Note: the PDK is modified. The flow below ran on IHP SG13G2 with a modified .lib file, in which the cells' delays, pin capacitances and power were randomly rescaled. The results are therefore not those of the original IHP SG13G2. The other PDK files (.lef, .gds, wire RC) are unchanged.

[config.mk]
export PLATFORM = ihp-sg13g2
export DESIGN_NAME = sim_debug_port
export DESIGN_NICKNAME = d
export VERILOG_FILES = /design/src/rtl/sim_debug_port.sv
export SDC_FILE = /design/constraint.sdc
export NUM_CORES = 1
export LEC_CHECK = 0
export ABC_AREA = 0
export BUFFER_PORTS_ARGS = -buffer_cell sg13g2_buf_2
export CAP_MARGIN = 25
export CELL_PAD_IN_SITES_DETAIL_PLACEMENT = 1
export CELL_PAD_IN_SITES_GLOBAL_PLACEMENT = 1
export CORE_ASPECT_RATIO = 0.7
export CORE_UTILIZATION = 43
export DETAILED_ROUTE_END_ITERATION = 7
export LIB_FILES = /design/modified/sg13g2_stdcell_typ_1p20V_25C.lib
export PLACE_DENSITY_LB_ADDON = 0.1
export SLEW_MARGIN = 20
export SYNTH_ARGS = -nofsm -noshare
export SYNTH_HDL_FRONTEND = slang
export SYNTH_SLANG_ARGS = --single-unit
[constraint.sdc]
create_clock -name clk -period 2.5 [get_ports clk]
set_input_delay 0.125 -clock clk [delete_from_list [all_inputs] [get_ports clk]]
set_output_delay 0.125 -clock clk [all_outputs]
set_load 0.03 [all_outputs]
[src/rtl/sim_debug_port.sv]
// Memory-mapped debug console: buffers firmware characters in a FIFO, sends
// them as 8N1 UART frames on tx, and latches an end-of-test exit code.
// Ports:
//   clk, rst            clock, synchronous active-high reset
//   cs, we, addr, wdata bus access (addr 0 DATA, 1 STATUS, 2 EXIT, 3 reserved)
//   rdata               registered read data (1-cycle latency)
//   tx                  UART serial output, idle high
//   halted, exit_code   set by the first EXIT write after reset
//   busy                FIFO non-empty or a frame in progress
module sim_debug_port #(
  parameter int unsigned CLKS_PER_BIT = 16,
  parameter int unsigned FIFO_DEPTH   = 8
) (
  input  logic        clk,
  input  logic        rst,
  input  logic        cs,
  input  logic        we,
  input  logic [1:0]  addr,
  input  logic [15:0] wdata,
  output logic [15:0] rdata,
  output logic        tx,
  output logic        halted,
  output logic [15:0] exit_code,
  output logic        busy
);

  localparam int unsigned PW = $clog2(FIFO_DEPTH);
  localparam int unsigned CW = $clog2(FIFO_DEPTH + 1);
  localparam int unsigned BW = $clog2(CLKS_PER_BIT);

  typedef enum logic [1:0] {
    S_IDLE  = 2'd0,
    S_START = 2'd1,
    S_DATA  = 2'd2,
    S_STOP  = 2'd3
  } state_t;

  logic [7:0]    mem [FIFO_DEPTH];
  logic [PW-1:0] wptr;
  logic [PW-1:0] rptr;
  logic [CW-1:0] count;
  logic [CW-1:0] count_nx;
  logic          ovf;

  state_t        state;
  state_t        state_nx;
  logic [BW-1:0] baud;
  logic [BW-1:0] baud_nx;
  logic [2:0]    bitn;
  logic [2:0]    bitn_nx;
  logic [7:0]    shreg;
  logic [7:0]    shreg_nx;
  logic          tx_nx;

  logic empty_c;
  logic full_c;
  logic bit_end_c;
  logic pop_c;
  logic push_c;
  logic drop_c;
  logic data_wr_c;
  logic tx_active_c;

  assign empty_c     = (count == '0);
  assign full_c      = (count == CW'(FIFO_DEPTH));
  assign bit_end_c   = (baud == BW'(CLKS_PER_BIT - 1));
  assign tx_active_c = (state != S_IDLE);

  // DATA writes are ignored once halted; a full FIFO still accepts when a pop frees a slot
  assign data_wr_c = cs && we && (addr == 2'd0) && !halted;
  assign push_c    = data_wr_c && (!full_c || pop_c);
  assign drop_c    = data_wr_c && full_c && !pop_c;

  // TX next-state, pop request and next serial level
  always_comb begin
    state_nx = state;
    baud_nx  = baud;
    bitn_nx  = bitn;
    shreg_nx = shreg;
    pop_c    = 1'b0;
    case (state)
      S_IDLE: begin
        baud_nx = '0;
        bitn_nx = '0;
        if (!empty_c) begin
          pop_c    = 1'b1;
          shreg_nx = mem[rptr];
          state_nx = S_START;
        end
      end
      S_START: begin
        if (bit_end_c) begin
          baud_nx  = '0;
          state_nx = S_DATA;
        end else begin
          baud_nx = baud + 1'b1;
        end
      end
      S_DATA: begin
        if (bit_end_c) begin
          baud_nx  = '0;
          shreg_nx = {1'b0, shreg[7:1]};
          if (bitn == 3'd7) begin
            bitn_nx  = '0;
            state_nx = S_STOP;
          end else begin
            bitn_nx = bitn + 3'd1;
          end
        end else begin
          baud_nx = baud + 1'b1;
        end
      end
      S_STOP: begin
        if (bit_end_c) begin
          baud_nx = '0;
          // chain straight into the next frame with no idle cycle
          if (!empty_c) begin
            pop_c    = 1'b1;
            shreg_nx = mem[rptr];
            state_nx = S_START;
          end else begin
            state_nx = S_IDLE;
          end
        end else begin
          baud_nx = baud + 1'b1;
        end
      end
      default: state_nx = S_IDLE;
    endcase

    case (state_nx)
      S_START: tx_nx = 1'b0;
      S_DATA:  tx_nx = shreg_nx[0];
      default: tx_nx = 1'b1;
    endcase

    count_nx = count;
    if (push_c && !pop_c) begin
      count_nx = count + 1'b1;
    end else if (pop_c && !push_c) begin
      count_nx = count - 1'b1;
    end
  end

  // FIFO storage (no reset needed; occupancy tracked by count)
  always_ff @(posedge clk) begin
    if (push_c) begin
      mem[wptr] <= wdata[7:0];
    end
  end

  // State, FIFO pointers, registers and registered outputs
  always_ff @(posedge clk) begin
    if (rst) begin
      state     <= S_IDLE;
      baud      <= '0;
      bitn      <= '0;
      shreg     <= '0;
      tx        <= 1'b1;
      busy      <= 1'b0;
      wptr      <= '0;
      rptr      <= '0;
      count     <= '0;
      ovf       <= 1'b0;
      halted    <= 1'b0;
      exit_code <= '0;
      rdata     <= '0;
    end else begin
      state <= state_nx;
      baud  <= baud_nx;
      bitn  <= bitn_nx;
      shreg <= shreg_nx;
      tx    <= tx_nx;
      busy  <= (state_nx != S_IDLE) || (count_nx != '0);
      count <= count_nx;
      if (push_c) begin
        wptr <= wptr + 1'b1;
      end
      if (pop_c) begin
        rptr <= rptr + 1'b1;
      end

      if (drop_c) begin
        ovf <= 1'b1;
      end else if (cs && we && (addr == 2'd1) && wdata[3]) begin
        ovf <= 1'b0;
      end

      if (cs && we && (addr == 2'd2) && !halted) begin
        halted    <= 1'b1;
        exit_code <= wdata;
      end

      if (cs && !we) begin
        case (addr)
          2'd1:    rdata <= {8'h00, 4'(count), ovf, tx_active_c, full_c, empty_c};
          2'd2:    rdata <= exit_code;
          default: rdata <= '0;
        endcase
      end
    end
  end

endmodule
[ihp-sg13g2_excerpts/config.mk]
# From ihp-sg13g2/config.mk (excerpt)
# The design's config.mk overrides what is set with ?=.
export DONT_USE_CELLS += \
sg13g2_lgcp_1 \
sg13g2_sighold \
sg13g2_slgcp_1 \
sg13g2_dfrbp_2
export MIN_ROUTING_LAYER    ?= Metal2
export MAX_ROUTING_LAYER    ?= Metal5
[ihp-sg13g2_excerpts/tech.lef]
# From ihp-sg13g2/lef/sg13g2_tech.lef (excerpt)
LAYER Metal1
  TYPE ROUTING ;
  DIRECTION HORIZONTAL ;
  PITCH 0.42 ;
  WIDTH 0.16 ;
END Metal1
LAYER Metal2
  TYPE ROUTING ;
  DIRECTION VERTICAL ;
  PITCH 0.48 ;
  WIDTH 0.20 ;
END Metal2
LAYER Metal3
  TYPE ROUTING ;
  DIRECTION HORIZONTAL ;
  PITCH 0.42 ;
  WIDTH 0.20 ;
END Metal3
LAYER Metal4
  TYPE ROUTING ;
  DIRECTION VERTICAL ;
  PITCH 0.48 ;
  WIDTH 0.20 ;
END Metal4
LAYER Metal5
  TYPE ROUTING ;
  DIRECTION HORIZONTAL ;
  PITCH 0.42 ;
  WIDTH 0.20 ;
END Metal5
# From ihp-sg13g2/lef/sg13g2_stdcell.lef (excerpt)
SITE CoreSite
  CLASS CORE ;
  SIZE 0.48 BY 3.78 ;
END CoreSite
[ihp-sg13g2_excerpts/setRC.tcl]
# From ihp-sg13g2/setRC.tcl (excerpt)
# kohm/um and pF/um, for estimates until the routed wires are extracted.
set_layer_rc -layer Metal2 -resistance 2.53519E-03 -capacitance 1.69121E-04
set_layer_rc -layer Metal3 -resistance 1.54329E-03 -capacitance 1.82832E-04
set_layer_rc -layer Metal4 -resistance 6.31424E-04 -capacitance 1.66454E-04
set_layer_rc -layer Metal5 -resistance 6.84051E-04 -capacitance 8.57431E-05
set_wire_rc -signal -resistance 2.07259E-03 -capacitance 1.73072E-04
set_wire_rc -clock -resistance 2.48603E-03 -capacitance 1.44812E-04
[ihp-sg13g2_excerpts/modified/cells.lib]
/* modified .lib: these are not the original PDK's values */
/* Excerpt of the modified library that the flow read. Cells: for some kinds of gate, the type with
   the most instances after synthesis of run 1. It also covers part of the worst setup path after
   layout of run 1. Delay tables are given for some arcs of that path, cut to the rows and columns
   near its slews and loads. Where several tables fit an arc's edges, the slowest sets its delay;
   tables that set no delay on this path are left out. Further tables are examples, with their first
   few index points only. Other cells, attributes and tables are omitted. */
/* /design/modified/sg13g2_stdcell_typ_1p20V_25C.lib (modified) */
library (sg13g2_stdcell_typ_1p20V_25C) {
  delay_model : table_lookup;
  capacitive_load_unit (1,pf);
  leakage_power_unit : "1pW";
  time_unit : "1ns";
  voltage_unit : "1V";
  nom_voltage : 1.2;
  power_lut_template (POWER_7x7ds1) {
    variable_1 : input_transition_time;
    variable_2 : total_output_net_capacitance;
  }
  lu_table_template (TIMING_DELAY_7x7ds1) {
    variable_1 : input_net_transition;
    variable_2 : total_output_net_capacitance;
  }
  power_lut_template (passive_POWER_7x1ds1) {
    variable_1 : input_transition_time;
  }
  cell (sg13g2_a21oi_1) {
    area : 9.072;
    cell_leakage_power : 131.649;
    pin (Y) {
      direction : "output";
      function : "!((A1*A2)+B1)";
      max_capacitance : 0.3;
      timing () {
        related_pin : "A1";
        timing_sense : negative_unate;
        timing_type : combinational;
        cell_fall (TIMING_DELAY_7x7ds1) {
          index_1 ("0.0186, 0.0966");
          index_2 ("0.001, 0.0234, 0.039");
          values ( \
            "0.0319846, 0.108764, 0.160625", \
            "0.0555924, 0.142792, 0.195122" \
          );
        }
      }
    }
    pin (A1) {
      direction : "input";
      capacitance : 0.00256183;
    }
    pin (A2) {
      direction : "input";
      capacitance : 0.00259207;
    }
    pin (B1) {
      direction : "input";
      capacitance : 0.00244655;
    }
  }
  cell (sg13g2_and2_1) {
    area : 9.072;
    cell_leakage_power : 161.004;
    pin (X) {
      direction : "output";
      function : "(A*B)";
      max_capacitance : 0.3;
    }
    pin (A) {
      direction : "input";
      capacitance : 0.00289852;
    }
    pin (B) {
      direction : "input";
      capacitance : 0.00289118;
    }
  }
  cell (sg13g2_and4_1) {
    area : 14.5152;
    pin (X) {
      direction : "output";
      function : "(A*B*C*D)";
      max_capacitance : 0.3;
      timing () {
        related_pin : "B";
        timing_sense : positive_unate;
        timing_type : combinational;
        cell_rise (TIMING_DELAY_7x7ds1) {
          index_1 ("0.0966, 0.174");
          index_2 ("0.001, 0.0234, 0.039");
          values ( \
            "0.098939, 0.151543, 0.180169", \
            "0.113753, 0.167278, 0.19602" \
          );
        }
      }
    }
    pin (A) {
      direction : "input";
      capacitance : 0.00270154;
    }
    pin (B) {
      direction : "input";
      capacitance : 0.0028452;
    }
    pin (C) {
      direction : "input";
      capacitance : 0.00283996;
    }
    pin (D) {
      direction : "input";
      capacitance : 0.00284903;
    }
  }
  cell (sg13g2_buf_1) {
    area : 7.2576;
    cell_leakage_power : 178.714;
    pin (X) {
      direction : "output";
      function : "A";
      max_capacitance : 0.3;
      timing () {
        related_pin : "A";
        timing_sense : positive_unate;
        timing_type : combinational;
        cell_rise (TIMING_DELAY_7x7ds1) {
          index_1 ("0.0186, 0.0966");
          index_2 ("0.001, 0.0234, 0.039");
          values ( \
            "0.0313116, 0.0726485, 0.100101", \
            "0.0522738, 0.0940136, 0.121511" \
          );
        }
      }
    }
    pin (A) {
      direction : "input";
      capacitance : 0.00203705;
    }
  }
  cell (sg13g2_dfrbpq_1) {
    area : 48.9888;
    cell_leakage_power : 1000.61;
    pin (Q) {
      direction : "output";
      function : "IQ";
      max_capacitance : 0.3;
      timing () {
        related_pin : "CLK";
        timing_sense : non_unate;
        timing_type : rising_edge;
        cell_rise (TIMING_DELAY_7x7ds1) {
          index_1 ("0.0186, 0.0966, 0.174");
          index_2 ("0.0234, 0.039");
          values ( \
            "0.230418, 0.275467", \
            "0.27009, 0.315259", \
            "0.29666, 0.341818" \
          );
        }
      }
    }
    pin (CLK) {
      direction : "input";
      capacitance : 0.00268659;
      internal_power () {
        rise_power (passive_POWER_7x1ds1) {
          index_1 ("0.0186, 0.0966");
          values ( \
            "0.0159074, 0.0153511" \
          );
        }
      }
    }
    pin (D) {
      direction : "input";
      capacitance : 0.00137703;
    }
    pin (RESET_B) {
      direction : "input";
      capacitance : 0.00493406;
    }
    ff (IQ,IQN) {
      clear : "RESET_B'";
      clocked_on : "CLK";
      next_state : "D";
    }
  }
  cell (sg13g2_inv_1) {
    area : 5.4432;
    cell_leakage_power : 98.285;
    pin (Y) {
      direction : "output";
      function : "!(A)";
      max_capacitance : 0.3;
      timing () {
        related_pin : "A";
        timing_sense : negative_unate;
        timing_type : combinational;
        cell_rise (TIMING_DELAY_7x7ds1) {
          index_1 ("0.0186, 0.0966");
          index_2 ("0.001, 0.0234, 0.039");
          values ( \
            "0.0168631, 0.0696155, 0.105072", \
            "0.0326634, 0.104451, 0.14132" \
          );
        }
      }
    }
    pin (A) {
      direction : "input";
      capacitance : 0.00229396;
    }
  }
  cell (sg13g2_mux2_1) {
    area : 18.144;
    cell_leakage_power : 229.095;
    pin (X) {
      direction : "output";
      function : "(!S*A0)+(S*A1)";
      max_capacitance : 0.3;
      timing () {
        related_pin : "S";
        timing_sense : negative_unate;
        timing_type : combinational;
        when : "(A0 * !A1)";
        cell_fall (TIMING_DELAY_7x7ds1) {
          index_1 ("0.3294, 0.6408, 1.263");
          index_2 ("0.001, 0.0234");
          values ( \
            "0.145458, 0.188346", \
            "0.174471, 0.217374", \
            "0.214655, 0.258025" \
          );
        }
      }
      internal_power () {
        related_pin : "S";
        rise_power (POWER_7x7ds1) {
          index_1 ("0.0186, 0.0966, 0.174");
          index_2 ("0.001, 0.0234, 0.039");
          values ( \
            "0.0137059, 0.0142806, 0.0143222", \
            "0.013568, 0.0141136, 0.0142017", \
            "0.0135209, 0.0139595, 0.0140526" \
          );
        }
      }
    }
    pin (A0) {
      direction : "input";
      capacitance : 0.00247469;
    }
    pin (A1) {
      direction : "input";
      capacitance : 0.0025673;
    }
    pin (S) {
      direction : "input";
      capacitance : 0.00449478;
    }
  }
  cell (sg13g2_nand2_1) {
    area : 7.2576;
    cell_leakage_power : 116.181;
    pin (Y) {
      direction : "output";
      function : "!(A*B)";
      max_capacitance : 0.3;
    }
    pin (A) {
      direction : "input";
      capacitance : 0.00230874;
    }
    pin (B) {
      direction : "input";
      capacitance : 0.0023825;
    }
  }
  cell (sg13g2_nand2b_1) {
    area : 9.072;
    pin (Y) {
      direction : "output";
      function : "!(!A_N*B)";
      max_capacitance : 0.3;
      timing () {
        related_pin : "B";
        timing_sense : negative_unate;
        timing_type : combinational;
        cell_fall (TIMING_DELAY_7x7ds1) {
          index_1 ("0.0186, 0.0966, 0.174");
          index_2 ("0.0234, 0.039, 0.0648");
          values ( \
            "0.11263, 0.166993, 0.256745", \
            "0.142771, 0.19792, 0.288044", \
            "0.169006, 0.226903, 0.318291" \
          );
        }
      }
    }
    pin (A_N) {
      direction : "input";
      capacitance : 0.00179374;
    }
    pin (B) {
      direction : "input";
      capacitance : 0.0024203;
    }
  }
  cell (sg13g2_nor2_1) {
    area : 7.2576;
    cell_leakage_power : 124.385;
    pin (Y) {
      direction : "output";
      function : "!(A+B)";
      max_capacitance : 0.3;
      internal_power () {
        related_pin : "B";
        rise_power (POWER_7x7ds1) {
          index_1 ("0.0186, 0.0966");
          index_2 ("0.001, 0.0234");
          values ( \
            "0.00255497, 0.00303285", \
            "0.00245955, 0.00274313" \
          );
        }
      }
    }
    pin (A) {
      direction : "input";
      capacitance : 0.00343597;
    }
    pin (B) {
      direction : "input";
      capacitance : 0.00329854;
    }
  }
  cell (sg13g2_nor2b_1) {
    area : 9.072;
    pin (Y) {
      direction : "output";
      function : "!(A+!B_N)";
      max_capacitance : 0.3;
      timing () {
        related_pin : "A";
        timing_sense : negative_unate;
        timing_type : combinational;
        cell_rise (TIMING_DELAY_7x7ds1) {
          index_1 ("0.0966, 0.174");
          index_2 ("0.0648, 0.108, 0.18");
          values ( \
            "0.407153, 0.636122, 1.01706", \
            "0.438844, 0.667713, 1.04849" \
          );
        }
      }
    }
    pin (A) {
      direction : "input";
      capacitance : 0.00330353;
    }
    pin (B_N) {
      direction : "input";
      capacitance : 0.0025605;
    }
  }
  cell (sg13g2_o21ai_1) {
    area : 9.072;
    cell_leakage_power : 141.837;
    pin (Y) {
      direction : "output";
      function : "!((A1+A2)*B1)";
      max_capacitance : 0.3;
      timing () {
        related_pin : "A1";
        timing_sense : negative_unate;
        timing_type : combinational;
        cell_rise (TIMING_DELAY_7x7ds1) {
          index_1 ("0.0186, 0.0966");
          index_2 ("0.001, 0.0234, 0.039");
          values ( \
            "0.0655047, 0.219154, 0.324364", \
            "0.0934413, 0.250911, 0.356399" \
          );
        }
      }
    }
    pin (A1) {
      direction : "input";
      capacitance : 0.00384357;
    }
    pin (A2) {
      direction : "input";
      capacitance : 0.00380828;
    }
    pin (B1) {
      direction : "input";
      capacitance : 0.00365898;
    }
  }
  cell (sg13g2_or4_1) {
    area : 14.5152;
    cell_leakage_power : 214.709;
    pin (X) {
      direction : "output";
      function : "(A+B+C+D)";
      max_capacitance : 0.3;
      timing () {
        related_pin : "A";
        timing_sense : positive_unate;
        timing_type : combinational;
        cell_rise (TIMING_DELAY_7x7ds1) {
          index_1 ("0.0186, 0.0966");
          index_2 ("0.001, 0.0234, 0.039");
          values ( \
            "0.0493115, 0.100149, 0.132404", \
            "0.0807599, 0.131486, 0.163752" \
          );
        }
      }
    }
    pin (A) {
      direction : "input";
      capacitance : 0.00212204;
    }
    pin (B) {
      direction : "input";
      capacitance : 0.00204766;
    }
    pin (C) {
      direction : "input";
      capacitance : 0.0020208;
    }
    pin (D) {
      direction : "input";
      capacitance : 0.00195348;
    }
  }
  cell (sg13g2_tiehi) {
    area : 7.2576;
    cell_leakage_power : 109.164;
    pin (L_HI) {
      direction : "output";
      function : "1";
    }
  }
  cell (sg13g2_xor2_1) {
    area : 14.5152;
    cell_leakage_power : 345.608;
    pin (X) {
      direction : "output";
      function : "(A^B)";
      max_capacitance : 0.3;
      timing () {
        related_pin : "A";
        timing_sense : non_unate;
        timing_type : combinational;
        cell_rise (TIMING_DELAY_7x7ds1) {
          index_1 ("0.0186, 0.0966");
          index_2 ("0.001, 0.0234");
          values ( \
            "0.0593135, 0.192574", \
            "0.088213, 0.226005" \
          );
        }
      }
    }
    pin (A) {
      direction : "input";
      capacitance : 0.00540055;
    }
    pin (B) {
      direction : "input";
      capacitance : 0.00482747;
    }
  }
}
The following results are with the modified .lib, not the original.
Word level (Yosys, flattened, before mapping):

Memories as Yosys holds them, arrays and structs flattened. A register that Yosys moved wholly into a read port is not among the register bits.
Cells that the tools add are included.

* memories: 1
* input port bits: 22
* word-level logic and storage cells: 94
* register bits after elaboration: 63
* output and inout port bits: 35
* RAM bits: 64

* reduce and logical (&&, ||, !) cells: 32
* equality and inequality tests: 12
* add/subtract/negate cells: 6
* muxes and demuxes: 29

Memory list
* mem: words 8, width 8, rd ports 1, clocked after Yosys merged registers in 1, write ports 1, RTL line 38 `logic [7:0] mem [FIFO_DEPTH];`

Operator list (number)
* case mux 16 bit (2 select lines): 1
* 2-to-1 mux 8 bit: 3
* case mux 8 bit (3 select lines): 1
* logical AND 1 bit: 13
* 2-to-1 mux 3 bit: 4
* 2-to-1 mux 4 bit: 3
* 2-to-1 mux 2 bit: 5
* adder 3 x 1 -> 3 bit (second input constant): 3
* adder 4 x 1 -> 4 bit (second input constant): 2
* equality test 2 bit (second input constant): 4
* equality test 4 bit (second input constant): 2
* case mux 2 bit (4 select lines): 1
* case mux 4 bit (2 select lines): 1
* nonzero test 2 bit: 4
* 2-to-1 mux 1 bit: 7
* equality test 2 x 1 -> 1 bit (second input constant): 3
* case mux 3 bit (2 select lines): 1
* zero test 1 bit: 5
* zero test 2 bit: 2
* zero test 4 bit: 1
* != test 2 bit (second input constant): 2
* case mux 1 bit (2 select lines): 2
* nonzero test 4 bit: 1
* subtractor 4 x 1 -> 4 bit (second input constant): 1
* 6 further kinds: 7

Depth between registers and ports, before layout:

Gate-level depths: netlist of run 1.

* depth after elaboration: 12
* gate-level depth with buffers: 11
* gate-level depth less buffers: 6

Worst setup path before layout of run 1:

OpenSTA, ideal clock, no wires.

* kind: flip-flop to flip-flop
* start point: register baud[0]
* end point: memory mem[4][3]
* period minus slack after synthesis: 1043 ps
* data required time: 2377 ps
* setup time: 123 ps
* arrival time: 920 ps
* path slack: 1457 ps
* cell stages (with the launch flop): 11
* buffers on the path: 4
* path through: dfrbpq_1 -> buf_8 -> and4_1 -> buf_2 -> a21oi_1 -> buf_4 -> a21oi_2 -> nand2b_1 -> buf_4 -> nor3_2 -> mux2_1

* longest elaborated chain between the ends: 7

Ends and longest elaborated chain
* start, declared: RTL line 47 `logic [BW-1:0] baud;`
* start signal, assigned: RTL line 170 `baud <= baud_nx;`
* equality test 4 bit: RTL line 66 `assign bit_end_c = (baud == BW'(CLKS_PER_BIT - 1));`
* 2-to-1 mux 1 bit: RTL line 114 `if (bit_end_c) begin`
* case mux 1 bit (2 select lines): RTL line 81 `case (state)`
* logical OR 1 bit: RTL line 71 `assign push_c = data_wr_c && (!full_c || pop_c);`
* logical AND 1 bit: RTL line 71
* 2-to-1 mux 1 bit: RTL line 147 `if (push_c) begin`
* 2-to-1 mux 1 bit (implied by the code): RTL line 148 `mem[wptr] <= wdata[7:0];`
* end, declared: RTL line 38

Every way passes these cells.

Worst setup path after layout of run 1:

* start point: register baud[1]
* end point: memory mem[0][6]

The elaborated chain is that of the path after synthesis.

Cells and area after synthesis of run 1, for the excerpt's cell types:

Instances and area
* dfrbpq_1: number 130, total area 6368.5 sq um
* mux2_1: number 75, total area 1360.8 sq um
* nor2_1: number 52, total area 377.4 sq um
* nand2_1: number 46, total area 333.8 sq um
* buf_1: number 42, total area 304.8 sq um
* a21oi_1: number 28, total area 254.0 sq um
* nor2b_1: number 13, total area 117.9 sq um
* o21ai_1: number 9, total area 81.6 sq um
* inv_1: number 9, total area 49.0 sq um
* xor2_1: number 7, total area 101.6 sq um
* nand2b_1: number 6, total area 54.4 sq um
* and2_1: number 4, total area 36.3 sq um
* and4_1: number 2, total area 29.0 sq um
* or4_1: number 2, total area 29.0 sq um
* tiehi: number 1, total area 7.3 sq um
* types not in the excerpt (19): number 111, total area 1755.9 sq um
* all cells: number 537, total area 11261.5 sq um

Worst setup path after layout of run 1, arc by arc:

With extracted wires. A load is pins plus wire; the timer also models wire resistance, so a delay can differ from the table's value at that load.

* kind: flip-flop to flip-flop
* launch clock arrival: 0.2077 ns

Arcs
* dfrbpq_1: pins CLK to Q, transitions rise to rise, wire delay to the input 0.0000 ns, input slew 0.0141 ns, load capacitance 0.0256 pF, cell delay 0.2345 ns
* and4_1: pins B to X, transitions rise to rise, wire delay to the input 0.0004 ns, input slew 0.1144 ns, load capacitance 0.0286 pF, cell delay 0.1644 ns
* a21oi_1: pins A1 to Y, transitions rise to fall, wire delay to the input 0.0003 ns, input slew 0.0840 ns, load capacitance 0.0175 pF, cell delay 0.1147 ns
* a21oi_2: pins A1 to Y, transitions fall to rise, wire delay to the input 0.0004 ns, input slew 0.0995 ns, load capacitance 0.0133 pF, cell delay 0.0862 ns
* nand2b_1: pins B to Y, transitions rise to fall, wire delay to the input 0.0002 ns, input slew 0.0664 ns, load capacitance 0.0298 pF, cell delay 0.1534 ns
* nor2b_1: pins A to Y, transitions fall to rise, wire delay to the input 0.0002 ns, input slew 0.1521 ns, load capacitance 0.0744 pF, cell delay 0.4796 ns
* mux2_1: pins S to X, transitions rise to fall, wire delay to the input 0.0011 ns, input slew 0.5668 ns, load capacitance 0.0041 pF, cell delay 0.1735 ns

* arrival time: 1.6167 ns
* data required time: 2.5808 ns
* path slack: 0.9641 ns

The following results are with the modified .lib, not the original.
==> impl_results.md, run 1 <==
- DIE AREA: 0.0389 sq mm
- Data required, critical path: 2580 ps
- Cells along the critical path: and4_1, a21oi_1, a21oi_2, nand2b_1, nor2b_1, mux2_1
- Total CTS buffers: 49
- P_int: 8.49 mW
- Synth top area cells: dfrbpq_1 (57%), mux2_1 (12%), mux4_1 (5.4%), nor2_1 (3.4%), nand2_1 (3.0%)
- Initial antenna violation count: 0
- Clk buf depth: 3
- Worst skew pair latency: 210 ps
- Synth Register Bits: 130
- R2r startpoint: baud[1]
- Status: finished, violations left
- Post-DR vias/cell: 5.76
- Drt first-iter violations: 184
- Reg area: 0.00637 sq mm
- Hold_buf cts: 0
- First-pass GRT wire length: 34.4 mm
- Library cells used by synthesis: 34
- FP Rows: 35
- Sequential share of power: 45.8%
- Hold Startpoint: wdata[15]
- Setup Fix Bufs, Post-CTS: 0
- Hold Path Class: input port to flop
- Sw Share: 13.1%
- Vias in the first global route: 4912
- Clk_skew: 6.05 ps
- Critical path's top delay family: simple AND/OR/NAND/NOR gates
- Worst path depth: 6
- Final WL: 22.0 mm
- Final core utilization: 55.2%
- WL Metal2: 11.7 mm
- Post-synth top area cell: dfrbpq_1
- Hold Path End: exit_code[15]
- Initial Util: 44.1%
- I/O pin count: 57
- Gr usage total: 7.79%
- Failing checks: fanout limit
- Leakage: 1340 nW
- Synthesized area per cell: 21.0 sq um
- DIE HEIGHT: 170 um
- Max-slew violation count: 0
- Metal3 wire len: 10.0 mm
- Cells after Synth: 537
- Core area: 0.0255 sq mm
- Fin crit share: 61.4%
- Clk pin slew, worst setup/hold paths: 10 ps
- Worst Path Arrival: 1620 ps
- Post-synth top cells: dfrbpq_1 (130), mux2_1 (75), nor2_1 (52)
- Slew margin rel.: 77.4%
- Unrepaired setup endpoints after global routing: no
- Syn-to-layout area delta: 25.0%
- H-tree depth: 5
- Clock power share: 43.5%
- Ys Warns: 1
- Worst setup SP type: flop
- Share of Yosys cell area claimed by the top area cell type: 56.6%
- Final GP Congestion: 0.505
- TritonCTS clock tree: built
- Fmax: 651 MHz
- RR Endpoint: mem[0][6]
- Worst-case reg-to-reg path depth: 6
- Crit-path max cell delay: 480 ps
- Worst path bufs/invs: 0
- Multi-input gate area: 0.00438 sq mm
- Number of fill cells in the layout: 1583
- Vias: 4391
- Largest net degree at the start of global routing: 17
- Worst-margin pin slew: 567 ps
- Post-Route Setup TNS: 0 ps
- Count of final setup violators: 0
- DR WL Metal4: 287 um
- Final ANT Viol Nets: 0
- Sw power: 1.28 mW
- HPWL after detailed placement: 16.1 mm
- Hold Path Depth: 3
- Gate power share: 10.6%
- Die X: 228 um
- Post-cts sizing count: 0
- R2r setup slk: 960 ps
- Peak VDD IR: 10.1 mV
- DRC errors left: 0
- Post-synth top flop: dfrbpq_1
- # Taps: 0
- Root buf cell: buf_8
- PwrDens: 694 mW/mm^2
- Crit end category: flop
- Netlist Area Pre-Place: 0.0113 sq mm
- Inserted Diodes: 0
- CP max FO: 8
- IO Port Bufs: 56
- Seq/Total Area, Yosys: 56.6%
- CTS sink cnt: 130
- Routed wire length per instance: 28.9 um
- Max Cap Viol: 0
- Max-fanout violation count: 1
- Initial DRT Pass Iterations: 4
- Most frequent cell after synthesis: dfrbpq_1
- Final hold violation count: 0
- Layout cell share with drive strength beyond 1: 15.1%
- Fin crit period: 1540 ps
- Worst path slowest cell: nor2b_1
- Global route overflow: 0
- Crit path launch: baud[1]
- Final nets: 784
- CP Class: flop to flop
[power by group through the flow]
stage | Sequential, mW | Clock, mW | Combinational (mW)
final | 4.48 | 4.25 | 1.04
after global routing | 4.49 | 4.40 | 1.13
after CTS | 4.48 | 4.28 | 1.04
after detailed placement | 4.49 | 0 | 1.03
after global placement | 4.49 | 0 | 1.02
after floorplan | 4.48 | 0 | 0.853
[logic make-up after synthesis]
kind of cell / after synthesis / synth area share, %
xor gates and xnor gates: 13 / 1.68
and+or+nand+nor: 170 / 13.0
other: 1 / 0.0644
AOI/OAI and AO/OA: 69 / 6.68
muxes: 91 / 17.5
buffers and inverters: 63 / 4.51
DFF: 130 / 56.6
[tightest hold or removal path: stages]
cell and delay, ps:
buf_2 30, nand2_1 20, a21oi_1 30
[metrics by stage]
step	hold WS [ps]	power (mW)	std cells	cell area [sq um]	setup WS, ps
2_1_floorplan	215	5.33	666	12200	1460
3_3_place_gp	257	5.51	711	12600	1040
3_5_place_dp	262	5.53	711	12600	967
4_1_cts	39.6	9.79	762	14100	928
5_1_grt	35.5	10.0	762	14100	805
6_report	52.4	9.77	762	14100	964
[area by class of cell]
cell class	count	area share [%]
Sequential cell	130	45.2
Multi-Input combinational cell	343	31.1
Clock buffer	51	10.8
Tie cell	130	6.70
Timing Repair Buffer	99	5.82
Inverter	9	0.348
[how the worst max path moves through the flow]
stage           endpoint  slack [ps]
6_report       mem[0][6]         960
4_1_cts        mem[0][6]         930
5_1_grt        mem[0][5]         800
3_3_place_gp   mem[0][6]        1040
3_5_place_dp   mem[0][6]         970
2_1_floorplan  mem[4][3]        1460
[sequential cells by signal (all words and copies together) (netlist names), 3 cells and up, named ones only]
| signal | flops |
|---|---|
| shreg | 8 |
| rdata | 16 |
| baud | 4 |
| exit_code | 16 |
| count | 4 |
| mem | 64 |
| bitn | 3 |
| wptr | 3 |
| rptr | 3 |
[layout by cell type (no fill, tap or decap), types with 3 or more instances in the layout]
cell type,n
buf_16,16
a21oi_1,28
nand2b_1,6
buf_8,33
nand3_1,9
and2_1,4
a221oi_1,17
nand4_1,3
a22oi_1,12
buf_2,58
tiehi,130
mux4_1,16
nand2_1,46
mux2_1,75
nor3_1,19
dfrbpq_1,130
xnor2_1,6
buf_1,43
xor2_1,7
nor4_2,3
inv_1,9
nor2_1,52
o21ai_1,9
nor2b_1,13
[routing by layer]
metal / GRT usage (%) / part of all wire [%]
Metal5: 0 / 0
Metal4: 0 / 1.3
Metal3: 13.0 / 46
Metal2: 18.8 / 53
Note: power is estimated with default switching activity, not from simulation.
==> run 2, diff against run 1 <==
Clock period 2.5 ns to 1.56 ns, I/O delays scaled along.
The following results are with the modified .lib, not the original.
==> run 2 against run 1 <==
Against the previous run:
- the run still ends with fanout limit unresolved
- cell area is 1.8% higher
- first-iteration DRC count is 15% lower
- total power is 61% higher
- critical path type unchanged
- critical endpoint is now mem[2][3]
- highest routed layer unchanged
==> impl_results.md, run 2 (same netlist as run 1, synthesis figures left out) <==
- Status: finished, violations left
- Failing checks: fanout limit
- Peak VDD IR: 14.2 mV
- Initial DRT Pass Iterations: 4
- CP Class: flop to flop
- Syn-to-layout area delta: 27.2%
- Initial antenna violation count: 0
- Post-DR vias/cell: 5.73
- PwrDens: 1100 mW/mm^2
- Slew margin rel.: 86.2%
- Hold Startpoint: wdata[8]
- CP max FO: 7
- Final GP Congestion: 0.511
- Reg area: 0.00637 sq mm
- Biggest regs: mem x64, exit_code x16, rdata x16
- Fin crit period: 1340 ps
- Worst Slack Setup Final: 219 ps
- HPWL after detailed placement: 16.1 mm
- Metal3 wire len: 9.89 mm
- DIE AREA: 0.0389 sq mm
- Number of fill cells in the layout: 1563
- Area post-placement: 0.0126 sq mm
- DRC errors left: 0
- Clk buf depth: 3
- Die X: 228 um
- Cells along the critical path: and4_1, a21oi_1, a21oi_2, nand2b_1, nor3_2, buf_1, mux2_1
- Crit-path max cell delay: 230 ps
- Design area: 0.0143 sq mm
- Fmax: 746 MHz
- Max-slew violation count: 0
- Global route overflow: 0
- Max Cap Viol: 0
- RR Endpoint: mem[2][3]
- DR WL Metal4: 265 um
- IO Port Bufs: 56
- Fin crit share: 85.9%
- Initial Util: 44.1%
- Vias: 4475
- Final nets: 803
- Data required, critical path: 1640 ps
- Clk pin slew, worst setup/hold paths: 20 ps
- Hold Path End: exit_code[8]
- Gr usage total: 7.90%
- CTS sink cnt: 130
- Crit end category: flop
- FP Rows: 35
- Hold Path Depth: 3
- Worst path slowest cell: dfrbpq_1
- Worst-margin pin slew: 347 ps
- Unrepaired setup endpoints after global routing: no
- Root buf cell: buf_8
- R2r setup slk: 220 ps
- Total CTS buffers: 49
- Hold Path Class: input port to flop
- Inserted Diodes: 0
- Largest net degree at the start of global routing: 17
- Core area: 0.0255 sq mm
- Clk_skew: 6.50 ps
- Max-fanout violation count: 1
- Number of flip-flops under the largest register name: 64
- Final ANT Viol Nets: 0
- Top reg by flops: mem
- R2r startpoint: baud[0]
- Drt first-iter violations: 156
- I/O pin count: 57
- Worst-case reg-to-reg path depth: 7
- Leakage: 1310 nW
- WL Metal2: 12.0 mm
- Most frequent cells in the layout: dfrbpq_1 (130), tiehi (130), mux2_1 (75)
- Final WL: 22.2 mm
- Routed wire length per instance: 28.4 um
- Worst Path Arrival: 1420 ps
- Worst setup SP type: flop
- Layout cell share with drive strength beyond 1: 15.1%
- TritonCTS clock tree: built
- Count of final setup violators: 0
- Final hold violation count: 0
- Worst skew pair latency: 210 ps
- Post-Route Setup TNS: 0 ps
- Multi-input gate area: 0.00438 sq mm
- # Taps: 0
- Place WS: 238 ps
- DIE HEIGHT: 170 um
- First-pass GRT wire length: 35.1 mm
- Vias in the first global route: 5012
- H-tree depth: 5
run 2: cell count changes in the layout (fill, tap and decap cells not counted):
cell,before,now
buf_1,43,49
buf_8,33,34
dlygate4sd3_1,0,10
buf_2,58,60
run 2: cell type report:
class / count / share of cell area (%)
tie: 130 / 6.58
clock buffer: 51 / 10.6
inverter: 9 / 0.342
multi-input combinational: 343 / 30.6
sequential: 130 / 44.4
timing repair buffer: 118 / 7.46
run 2: layer usage:
metal | part of all wire (%) | GRT usage [%]
Metal5 | 0 | 0
Metal2 | 54 | 19.5
Metal4 | 1.2 | 0.0455
Metal3 | 45 | 12.8
run 2: critical path: cells and delay by family, from the launching register on:
kind	cells	cell delay, ps
AND/OR/NAND/NOR	3	530
flip-flops	1	230
AO/OA/AOI/OAI	2	200
buffers and inverters	1	130
multiplexers	1	120
run 2: power breakdown:
part	internal (mW)	switching [mW]
sequential	7.04	0.158
combinational	0.999	0.701
clock	5.61	1.18
run 2: timing repair:
action                                 in CTS  in global routing
hold buffers                               10                  0
endpoints found under the hold margin      13                  0
resized for setup                           0                  0
setup endpoints to repair                   0                  0
setup buffers                               0                  0
run 2: how the worst max path moves through the flow:
stage,from,to,cells after the start
after floorplan,baud[0],mem[4][3],10
after global placement,baud[0],mem[2][3],7
after detailed placement,baud[0],mem[2][3],7
after CTS,baud[0],mem[2][3],7
after global routing,baud[1],mem[2][3],7
final,baud[0],mem[2][3],7
run 2: stage by stage:
step	util, %	std cells	hold WS, ps	power [mW]
CTS	56.1	781	0.422	15.7
detailed placement	49.5	720	202	8.89
finish	56.1	781	17.6	15.7
global placement	49.5	720	205	8.87
global route	56.1	781	3.81	16.1
floorplan	-	666	168	8.54
